## src/rtl/drowsiness_feature_writer.sv

```systemverilog
// drowsiness_feature_writer
//   Write side of the drowsiness feature store. A valid/ready byte stream
//   carrying one feature vector is written feature by feature into the flat
//   SAMPLE_COUNT*FEATURE_COUNT array, starting at slot start_index. The block
//   keeps one valid bit per slot so that readers only see complete samples.
//
// Configuration macro: CHECKSUM_EN
//   Defined   : after the last feature one extra byte is accepted and compared
//               with the XOR of the features. That byte is not written. A
//               mismatch sets chk_err and keeps the slot invalid.
//   Undefined : no checksum byte is taken and chk_err is tied to 0.
//
// Handshake: a byte transfers on a rising edge where in_valid && in_ready.
//   in_ready depends only on the FSM state and never on in_valid.
//
// Ports
//   clk, rst_n       clock (rising edge), asynchronous active-low reset
//   start            one-cycle pulse that begins a load; ignored while busy
//   start_index      target slot, sampled together with start
//   in_valid/in_data/in_ready   feature byte stream
//   mem_we/mem_addr/mem_wdata   registered array write port (1-cycle latency)
//   busy             load in progress (LOAD/CHECK/DONE)
//   done             one-cycle pulse at the end of a load
//   err              sticky: start_index was out of range
//   chk_err          sticky: checksum mismatch
//   sample_valid     bit i set = slot i holds a complete sample
module drowsiness_feature_writer #(
    parameter int FEATURE_WIDTH = 8,
    parameter int FEATURE_COUNT = 136,
    parameter int SAMPLE_COUNT  = 10,
    localparam int IDX_W  = $clog2(SAMPLE_COUNT),
    localparam int ADDR_W = $clog2(FEATURE_COUNT * SAMPLE_COUNT),
    localparam int CNT_W  = $clog2(FEATURE_COUNT + 1)
) (
    input  logic                     clk,
    input  logic                     rst_n,
    input  logic                     start,
    input  logic [IDX_W-1:0]         start_index,
    input  logic                     in_valid,
    input  logic [FEATURE_WIDTH-1:0] in_data,
    output logic                     in_ready,
    output logic                     mem_we,
    output logic [ADDR_W-1:0]        mem_addr,
    output logic [FEATURE_WIDTH-1:0] mem_wdata,
    output logic                     busy,
    output logic                     done,
    output logic                     err,
    output logic                     chk_err,
    output logic [SAMPLE_COUNT-1:0]  sample_valid
);

    typedef enum logic [1:0] {
        IDLE  = 2'd0,
        LOAD  = 2'd1,
        CHECK = 2'd2,
        DONE  = 2'd3
    } state_t;

    state_t state;
    state_t state_next;

    logic [ADDR_W-1:0] base;
    logic [CNT_W-1:0]  feat_cnt;
    logic [IDX_W-1:0]  slot;

    logic handshake;
    logic start_ok;
    logic last_byte;

    assign handshake = in_valid && in_ready;
    assign start_ok  = start && (32'(start_index) < SAMPLE_COUNT);
    assign last_byte = (feat_cnt == CNT_W'(FEATURE_COUNT - 1));

    // State register
    always_ff @(posedge clk or negedge rst_n) begin
        if (!rst_n) begin
            state <= IDLE;
        end else begin
            state <= state_next;
        end
    end

    // Next-state logic
    always_comb begin
        state_next = state;
        case (state)
            IDLE:  if (start_ok) state_next = LOAD;
            LOAD: begin
                if (handshake && last_byte) begin
`ifdef CHECKSUM_EN
                    state_next = CHECK;
`else
                    state_next = DONE;
`endif
                end
            end
            CHECK: if (handshake) state_next = DONE;
            DONE:  state_next = IDLE;
            default: state_next = IDLE;
        endcase
    end

    // State-decoded outputs
    always_comb begin
        in_ready = (state == LOAD) || (state == CHECK);
        busy     = (state != IDLE);
        done     = (state == DONE);
    end

`ifdef CHECKSUM_EN
    logic [FEATURE_WIDTH-1:0] xsum;
    logic                     chk_reg;

    always_ff @(posedge clk or negedge rst_n) begin
        if (!rst_n) begin
            xsum    <= '0;
            chk_reg <= 1'b0;
        end else if (state == IDLE && start_ok) begin
            xsum    <= '0;
            chk_reg <= 1'b0;
        end else if (state == LOAD && handshake) begin
            xsum <= xsum ^ in_data;
        end else if (state == CHECK && handshake && (in_data != xsum)) begin
            chk_reg <= 1'b1;
        end
    end

    assign chk_err = chk_reg;
`else
    assign chk_err = 1'b0;
`endif

    // Datapath: slot bookkeeping, registered write port, status flags
    always_ff @(posedge clk or negedge rst_n) begin
        if (!rst_n) begin
            base         <= '0;
            feat_cnt     <= '0;
            slot         <= '0;
            mem_we       <= 1'b0;
            mem_addr     <= '0;
            mem_wdata    <= '0;
            err          <= 1'b0;
            sample_valid <= '0;
        end else begin
            mem_we <= 1'b0;
            case (state)
                IDLE: begin
                    if (start) begin
                        if (start_ok) begin
                            base     <= ADDR_W'(32'(start_index) * FEATURE_COUNT);
                            feat_cnt <= '0;
                            slot     <= start_index;
                            err      <= 1'b0;
                            // Invalidate before the first word lands so readers
                            // never see a half-rewritten sample as valid.
                            sample_valid[start_index] <= 1'b0;
                        end else begin
                            err <= 1'b1;
                        end
                    end
                end
                LOAD: begin
                    if (handshake) begin
                        mem_we    <= 1'b1;
                        mem_addr  <= base + ADDR_W'(feat_cnt);
                        mem_wdata <= in_data;
                        feat_cnt  <= feat_cnt + 1'b1;
                    end
                end
                DONE: begin
                    if (!chk_err) sample_valid[slot] <= 1'b1;
                end
                default: ;
            endcase
        end
    end

endmodule

```

## config.mk

```make
export PLATFORM = asap7
export DESIGN_NAME = drowsiness_feature_writer
export DESIGN_NICKNAME = d
export VERILOG_FILES = /design/src/rtl/drowsiness_feature_writer.sv
export SDC_FILE = /design/constraint.sdc
export NUM_CORES = 1
export LEC_CHECK = 0
export BUFFER_PORTS_ARGS = -buffer_cell BUFx2_ASAP7_75t_R
export CORE_MARGIN = 1
export CORE_UTILIZATION = 50
export CORNER = BC
export CTS_CLUSTER_SIZE = 24
export DETAILED_ROUTE_END_ITERATION = 16
export PLACE_DENSITY = 0.84
export SYNTH_ARGS = -nofsm -noshare
export SYNTH_HDL_FRONTEND = slang
export SYNTH_SLANG_ARGS = --single-unit
```

## constraint.sdc

```tcl
# times in ps, capacitances in fF
create_clock -name clk -period 240 [get_ports clk]
set_input_delay 36 -clock clk [delete_from_list [all_inputs] [get_ports clk]]
set_output_delay 36 -clock clk [all_outputs]
set_load 0.5 [all_outputs]
```

==> results.py, run 1 <==
metrics = {
    "min_path": {
        "hp-class": "primary input to flip-flop",
        "min-delay-start": "start_index[3]",
        "hold_depth": 3,
        "worstHoldEndpoint": "base[6]",
    },
    "setup_path": {
        "rr_startpoint": "state[1]",
        "ff2ff_path_depth": 5,
        "rrSetupSlack_ps": 34,
        "slowest_delay_ps": 65,
        "path_class": "flip-flop to flip-flop",
        "start_kind": "flip-flop",
        "crit_path_end_kind": "flip-flop",
        "reg2reg_to": "mem_addr[8]",
        "critical_path.slowest_cell": "DFFASRHQNx1",
        "path_cells": "INVx2 -> OR3x2 -> INVx2 -> OA211x2 -> AND3x2",
        "crit_required_ps": 269,
        "cpMostUsedCell": "INVx2",
        "cp.arrival_ps": 235,
        "cp_max_fo": 20,
    },
    "global_routing": {
        "grt-ovfl-total": 0,
        "grt_pass1_vias": 2331,
        "grt_max_degree": 46,
        "grt.total_usage": 0.0740,
        "grt_first_pass_wirelength_um": 1060,
    },
    "clock_tree": {
        "cts_setup_buffers": 0,
        "htree_levels": 2,
        "cts-root-buf": "BUFx2",
        "cts_sinks": 45,
        "post_cts_resized": 0,
        "cts.clk_slew.worst_paths_ps": 32,
        "tritoncts": "built",
        "clock_latency_ps": 42,
        "clock_path_buffers": 2,
        "cts_buffers": 5,
        "cts_hold_repair.buffers": 0,
    },
    "synthesis": {
        "syn_avg_cell_area_um2": 0.140,
        "synthMostInstantiatedCell": "DFFASRHQNx1",
        "yosys_warnings": 1,
        "ys_seq_elements": 45,
        "synth_area_leader_cell": "DFFASRHQNx1",
        "synth.distinct_cells": 35,
        "synth.top_cells.by_count": "DFFASRHQNx1, INVx1, AO21x1, OR3x1, NAND2x1",
        "synth_cells": 255,
        "netlist.area_leader.share": 0.479,
        "async_flop_share": 1.00,
        "synth_top_flop_cell": "DFFASRHQNx1",
        "synth_area_um2": 35.6,
        "synth_area_leaders": "DFFASRHQNx1, INVx1, AO21x1",
        "yosysSeqAreaShare": 0.479,
    },
    "drt": {
        "drtAntennaViolNets": 0,
        "drt-m2-wl_um": 224,
        "drc": 0,
        "routed_wl_um": 634,
        "drt_first_iter_violations": 63,
        "post_drt_wl_per_cell_um": 1.55,
        "post_drt_via_cell_ratio": 6.18,
        "route.vias.total": 2521,
        "m3_length_um": 315,
        "firstDrtPassIters": 4,
        "routed-wl-m4_um": 73,
    },
    "layout": {
        "instances_no_fill": 408,
        "multi_input_area_um2": 15.0,
        "final_area_um2": 42.8,
        "nFillCells": 362,
        "area_delta_synth_final_pct": 20.3,
        "post-route-util": 0.631,
        "diodes": 0,
        "drive_gt1_frac": 0.336,
        "register_area_um2": 17.1,
        "fin_nets": 364,
    },
    "timing": {
        "tightestPinTransition_ps": 144,
        "max_freq_mhz": 4860,
        "finalMaxSlewViolations": 0,
        "setup-tns-final_ps": 0,
        "hold_viol_final": 0,
        "period_needed_ps": 206,
        "period_share": 0.858,
        "finalSetupViolCount": 0,
        "slew_headroom": 0.549,
        "rsz0062_at_grt": "false",
        "clock_skew_ps": 4.15,
    },
    "power_and_ir_drop": {
        "p_leak_nw": 21.0,
        "peakVddDrop_mv": 8.17,
        "cellPowerDensity_nw_per_um2": 29600,
        "clkPwrFrac": 0.108,
        "p_switching_uw": 480,
        "combPwrFrac": 0.515,
        "power_frac_seq": 0.376,
        "intPower_uw": 786,
        "power_mw": 1.27,
        "switching_share": 0.379,
    },
    "placement": {
        "hpwlAfterDp_um": 479,
        "placedCellCount": 400,
        "io_buffers": 49,
        "gp_congestion": 0.524,
        "dpl-instance-area_um2": 42.2,
    },
    "die": {
        "die_h_um": 10.4,
        "start_util": 0.525,
        "ios": 51,
        "placementRows": 30,
        "core_area_um2": 67.8,
        "die-width_um": 10.4,
        "die-area_um2": 109,
    },
    "run_status": {
        "status": "finished clean",
    },
    "job": {
        "drv_cap": 0,
    },
}
-- critical path, delay by kind of cell (launching register included) --
family | cells | cell delay [ps]
AOI/OAI and AO/OA | 1 | 28
buffers and inverters | 2 | 41
DFF | 1 | 65
and+or+nand+nor | 2 | 55
-- power groups by stage --
stage	Combinational [mW]	Sequential (mW)	Clock, mW
floorplan	0.550	0.460	0
global placement	0.645	0.483	0
detailed placement	0.654	0.485	0
CTS	0.655	0.477	0.140
global route	0.686	0.483	0.148
finish	0.652	0.476	0.137
-- worst max-delay path by stage --
stage	end	depth (start not counted)	slack, ps	start
after floorplan	mem_addr[9]	8	19	slot[0]
final	mem_addr[8]	5	34	state[1]
after global placement	mem_addr[8]	6	43	state[1]
after detailed placement	mem_addr[8]	6	40	state[1]
after global routing	done	2	27	state[0]
after CTS	done	2	34	state[0]
-- kinds of logic (layout without fill, tap and decap cells) --
group	Yosys count	in the layout	synth area share
AOI/OAI and AO/OA	48	48	0.141
buffers and inverters	62	111	0.0955
other	2	46	0.00246
DFF	45	45	0.479
xor gates and xnor gates	10	10	0.0451
and+or+nand+nor	84	84	0.220
adders and majority gates	4	4	0.0168
-- state kept, by name (all words and copies together), names as in the netlist --
| register | cells |
|---|---|
| mem_addr | 11 |
| sample_valid | 10 |
| feat_cnt | 8 |
| mem_wdata | 8 |
| slot | 3 |
| state | 2 |
| base | 1 |
| err | 1 |
| mem_we | 1 |
-- per-stage QoR --
| stage | hold WS, ps | worst slack, ps |
|---|---|---|
| finish | 11.5 | 34.0 |
| global route | 8.73 | 27.5 |
| CTS | 9.07 | 34.5 |
| detailed placement | 38.3 | 40.0 |
| global placement | 38.1 | 43.1 |
| floorplan | 19.1 | 19.2 |
-- layout make-up --
class | count | area share
flip-flops and latches | 45 | 0.399
multi-input cells | 146 | 0.351
repair buffers | 57 | 0.0998
inverters | 46 | 0.0477
tie cells | 46 | 0.0470
well taps | 60 | 0.0409
clock buffers | 5 | 0.00851
clock inverters | 3 | 0.00613
-- cell usage in the layout, fill, tap and decap left out, types with 4 or more instances in the layout --
cell type,n
BUFx2,54
DFFASRHQNx1,45
TIEHIx1,45
INVx1,44
AO21x1,19
OR3x1,19
NAND2x1,16
AND2x2,15
AND3x1,11
OA21x2,10
BUFx3,8
AO32x1,6
OAI21x1,6
XNOR2x2,6
XOR2x2,4
AND5x1,4
-- per-layer routing --
layer | GRT usage | vias up | share of wire
M1 | - | 970 | -
M2 | 0.165 | 1366 | 0.35
M3 | 0.145 | 158 | 0.50
M4 | 0.0299 | 27 | 0.12
M5 | 0.0231 | 0 | 0.032
M6 | 0 | 0 | 0
M7 | 0 | - | 0
Note: power is estimated with default switching activity, not from simulation.
==> run 2, diff against run 1 <==
Settings changed: CORE_UTILIZATION 50 to 25, PLACE_DENSITY 0.84 to 0.54.
==> run 2 against run 1 <==
Cell count grew 6.6%. Hold slack lost 0.20 ps. Global-route usage shrank 2.7 points. Combinational power grew 2%. Sequential share of layout area shrank 0.97 points. Flip-flop and latch count is the same. Clock power grew 26%. Critical endpoint is now feat_cnt[2]. Largest cell class unchanged.
==> results.py, run 2 (synthesis results as in run 1) <==
metrics = {
    "run_status": {
        "status": "finished clean",
    },
    "timing": {
        "hold_viol_final": 0,
        "max_freq_mhz": 4840,
        "rsz0062_at_grt": "false",
        "setup-tns-final_ps": 0,
        "period_needed_ps": 207,
        "finalMaxSlewViolations": 0,
        "clock_skew_ps": 2.86,
        "period_share": 0.861,
        "slew_headroom": 0.489,
        "finalSetupViolCount": 0,
        "tightestPinTransition_ps": 164,
        "fin_ws_ps": 33.5,
    },
    "placement": {
        "gp_congestion": 0.544,
        "hpwlAfterDp_um": 532,
        "place_ws_ps": 34.8,
        "io_buffers": 49,
    },
    "setup_path": {
        "critical_path.slowest_cell": "DFFASRHQNx1",
        "crit_family": "simple AND/OR/NAND/NOR gates",
        "start_kind": "flip-flop",
        "cp.buffers_inverters": 2,
        "path_cells": "INVx2 -> OR3x2 -> BUFx3 -> OR3x1 -> NAND2x1 -> AND3x1",
        "path_class": "flip-flop to flip-flop",
        "rrSetupSlack_ps": 33,
        "cp_max_fo": 15,
        "crit_path_end_kind": "flip-flop",
        "slowest_delay_ps": 62,
        "cp.arrival_ps": 238,
        "crit_required_ps": 271,
    },
    "drt": {
        "route.vias.total": 2556,
        "drtAntennaViolNets": 0,
        "firstDrtPassIters": 3,
        "routed_wl_um": 722,
        "post_drt_via_cell_ratio": 5.88,
        "drc": 0,
        "post_drt_wl_per_cell_um": 1.66,
        "drt_first_iter_violations": 46,
    },
    "min_path": {
        "hp-class": "primary input to flip-flop",
    },
    "layout": {
        "top_register": "mem_addr",
        "drive_gt1_frac": 0.338,
        "post-route-util": 0.318,
        "final_common_cell": "BUFx2",
        "largest_reg_flops": 11,
        "area_delta_synth_final_pct": 23.3,
        "diodes": 0,
        "reg.largest.list": "mem_addr: 11 flops, sample_valid: 10 flops",
        "fin_nets": 365,
        "final_cell_mix": "BUFx2, DFFASRHQNx1, TIEHIx1, INVx1",
    },
    "clock_tree": {
        "clock_path_buffers": 2,
        "tritoncts": "built",
        "htree_levels": 2,
        "cts_hold_repair.buffers": 0,
        "clock_latency_ps": 44,
        "cts_buffers": 5,
        "cts_sinks": 45,
        "cts-root-buf": "BUFx4",
        "cts_setup_buffers": 0,
        "post_cts_resized": 0,
        "cts.clk_slew.worst_paths_ps": 19,
    },
    "global_routing": {
        "grt-ovfl-total": 0,
        "grt_max_degree": 46,
        "use_m2": 0.111,
        "use_m3": 0.0835,
        "top_usage_layer": "M2",
        "grt.total_usage": 0.0465,
        "grt_first_pass_wirelength_um": 1170,
        "grt_util_m4": 0.0230,
        "grt_pass1_vias": 2362,
    },
    "die": {
        "core_area_um2": 138,
        "die-area_um2": 194,
        "die-width_um": 13.9,
        "placementRows": 43,
        "die_h_um": 13.9,
        "start_util": 0.258,
        "ios": 51,
    },
    "power_and_ir_drop": {
        "power_mw": 1.31,
        "p_leak_nw": 21.4,
        "peakVddDrop_mv": 5.86,
        "cellPowerDensity_nw_per_um2": 29800,
    },
    "job": {
        "drv_cap": 0,
    },
}
[run 2: cell types whose count changed in the layout (fill, tap and decap cells not counted)]
cell,before,now
BUFx2,54,49
BUFx3,8,9
BUFx4,0,5
BUFx8,0,1
INVx5,1,0
[run 2: final timing paths]
kind	from	endpoint	cells past startpoint
setup / recovery	state[1]	feat_cnt[2]	6
hold / removal	start_index[3]	base[6]	3
setup reg to reg	state[1]	feat_cnt[2]	6
hold reg to reg	sample_valid[7]	sample_valid[7]	1
max in group asynchronous	rst_n	mem_wdata[7]	1
min in group asynchronous	rst_n	sample_valid[5]	1
[run 2: metrics by stage]
stage | cells | instance area [um^2] | hold WS, ps
finish | 435 | 43.9 | 11.3
global route | 435 | 43.9 | 10.6
CTS | 435 | 43.9 | 10.1
detailed placement | 427 | 43.0 | 38.3
global placement | 427 | 43.0 | 38.3
floorplan | 299 | 37.5 | 19.1
[run 2: cell type report]
type                       count  area, um^2
clock buffer                   6       0.685
inverter                      46        2.04
multi-input combinational    146        15.0
sequential                    45        17.1
fill                         684        94.1
clock inverter                 2       0.160
timing repair buffer          58        4.36
tap                           86        2.51
tie                           46        2.01
[run 2: layer usage]
| layer | vias up | routed length (um) |
|---|---|---|
| M7 | - | 0 |
| M3 | 141 | 324 |
| M6 | 0 | 0 |
| M4 | 23 | 68 |
| M2 | 1420 | 310 |
| M5 | 0 | 18 |
| M1 | 972 | - |
[run 2: power breakdown]
| group | leakage (nW) | internal (mW) | switching (mW) | total (mW) |
|---|---|---|---|---|
| Sequential | 5.09 | 0.394 | 0.0762 | 0.470 |
| Clock | 0.647 | 0.0737 | 0.0987 | 0.172 |
| Combinational | 15.6 | 0.357 | 0.307 | 0.664 |
[run 2: worst min-delay path: cells and delay by family]
kind | cells | cell delay (ps)
buf+inv | 2 | 24
compound gates | 1 | 7
==> run 3, diff against run 2 <==
Settings changed: PLACE_DENSITY 0.54 to 0.55.
Clock period 240 ps to 170 ps, I/O delays scaled along.
==> run 3 against run 2 <==
The flow now finishes with violations (negative setup slack). First-iteration DRC count rose by 15%. Critical path depth up 1. Clock power up 65%. Via count increased by 7.2%. Cell count up 12%. Register-to-register slack lost 56 ps. Combinational power is 88% higher. Non-clock buffer count grew 52. Highest routed layer unchanged.
==> results.py, run 3 (synthesis results as in run 1) <==
metrics = {
    "die": {
        "die-area_um2": 194,
        "start_util": 0.258,
        "ios": 51,
        "placementRows": 43,
        "die_h_um": 13.9,
        "core_area_um2": 138,
        "die-width_um": 13.9,
    },
    "clock_tree": {
        "htree_levels": 2,
        "cts.clk_slew.worst_paths_ps": 18,
        "tritoncts": "built",
        "cts_buffers": 5,
        "clock_path_buffers": 2,
        "cts_sinks": 45,
        "cts-root-buf": "BUFx4",
        "clock_latency_ps": 43,
    },
    "drt": {
        "drc": 0,
        "drtAntennaViolNets": 0,
        "post_drt_wl_per_cell_um": 1.56,
        "routed_wl_um": 758,
        "route.vias.total": 2741,
        "firstDrtPassIters": 4,
        "drt_first_iter_violations": 53,
        "post_drt_via_cell_ratio": 5.63,
    },
    "layout": {
        "fin_nets": 417,
        "drive_gt1_frac": 0.441,
        "largest_reg_flops": 11,
        "top_register": "mem_addr",
        "post-route-util": 0.364,
        "area_delta_synth_final_pct": 41.0,
        "final_cell_mix": "BUFx2, BUFx3, DFFASRHQNx1, TIEHIx1, INVx1",
        "nFillCells": 717,
        "diodes": 0,
        "reg.largest.list": "mem_addr: 11 flops, sample_valid: 10 flops",
    },
    "timing": {
        "finalMaxSlewViolations": 0,
        "rsz0062_at_grt": "true",
        "max_freq_mhz": 5200,
        "clock_skew_ps": 2.21,
        "period_share": 1.13,
        "setup-tns-final_ps": -244,
        "finalSetupViolCount": 32,
        "fin_ws_ps": -22.3,
        "tightestPinTransition_ps": 71.0,
        "hold_viol_final": 0,
        "period_needed_ps": 192,
        "slew_headroom": 0.778,
    },
    "job": {
        "drv_cap": 0,
    },
    "min_path": {
        "hp-class": "primary input to async pin",
    },
    "power_and_ir_drop": {
        "p_leak_nw": 29.2,
        "peakVddDrop_mv": 9.15,
        "cellPowerDensity_nw_per_um2": 43300,
    },
    "placement": {
        "gp_congestion": 0.556,
        "hpwlAfterDp_um": 582,
        "io_buffers": 49,
    },
    "setup_path": {
        "critical_path.slowest_cell": "DFFASRHQNx1",
        "rr_startpoint": "slot[0]",
        "crit_path_end_kind": "flip-flop",
        "path_class": "flip-flop to flip-flop",
        "cp.arrival_ps": 222,
        "crit_family": "adder cells",
        "start_kind": "flip-flop",
        "crit_required_ps": 200,
        "crit_path_start": "slot[0]",
        "path_cells": "NOR2x2 -> FAx1 -> MAJx2 -> MAJx2 -> AO21x1 -> XNOR2x2 -> AO21x1",
        "slowest_delay_ps": 53,
        "cp_max_fo": 2,
        "cp.buffers_inverters": 0,
    },
    "run_status": {
        "violations": "negative setup slack",
        "status": "finished with violations",
    },
    "global_routing": {
        "grt.total_usage": 0.0483,
        "grt_first_pass_wirelength_um": 1210,
        "grt_max_degree": 20,
        "grt-ovfl-total": 0,
        "grt_pass1_vias": 2553,
    },
}
## run 3: changes by cell type in the layout (fill, tap and decap cells not counted), sizes merged
| cell | before | now |
|---|---|---|
| BUF | 64 | 118 |
| INV | 48 | 46 |
## run 3: power by group
group	switching, mW	internal, mW
combinational	0.529	0.725
sequential	0.0828	0.557
clock	0.125	0.157
total	0.737	1.44
## run 3: path summary, 6_finish.rpt
kind,endpoint,slack [ps],cells after the start
setup / recovery,mem_addr[9],-22,7
hold / removal,slot[2],1,2
setup reg to reg,mem_addr[9],-22,7
hold reg to reg,sample_valid[7],38,1
max in group asynchronous,mem_addr[3],120,3
min in group clk,base[6],2,3
## run 3: area by class of cell
type,count,area (um^2),share of cell area
Clock buffer,8,1.05,0.0209
Inverter,46,2.11,0.0421
Multi-Input combinational cell,146,15.6,0.311
Sequential cell,45,17.1,0.340
Tap cell,86,2.51,0.0500
Tie cell,46,2.01,0.0401
Timing Repair Buffer,110,9.81,0.196
## run 3: metrics by stage
stage	total power, mW	instance area [um^2]	setup slack (ps)	hold WS [ps]	std cells
6_report	2.18	50.2	-22.3	1.01	487
5_1_grt	2.26	50.2	-24.8	0.237	487
4_1_cts	2.13	48.9	-20.7	0.891	480
3_5_place_dp	1.76	46.1	-21.9	35.9	458
3_3_place_gp	1.75	46.1	-20.9	36.3	458
2_1_floorplan	1.44	37.8	-42.4	8.60	299
## run 3: repair_timing
item,CTS,global route
hold endpoints to repair,17,0
hold buffers,1,0
setup buffers,13,9
gates resized for setup,12,14
pin swaps,12,24
endpoints found under the setup margin,14,37
## run 3: worst register-to-register path, delay by kind of cell (launching register included)
family	cells	stage delay [ps]
compound gates	2	29
xor+xnor	1	20
flops	1	53
fa+ha+maj	3	65
simple gates	1	13
## run 3: routing by layer
layer	GRT usage	vias to the layer above	routed length, um
M1	-	1077	-
M2	0.115	1494	317
M3	0.0887	147	342
M4	0.0217	23	79
M5	0.0113	0	19
M6	0	0	0
M7	0	-	0
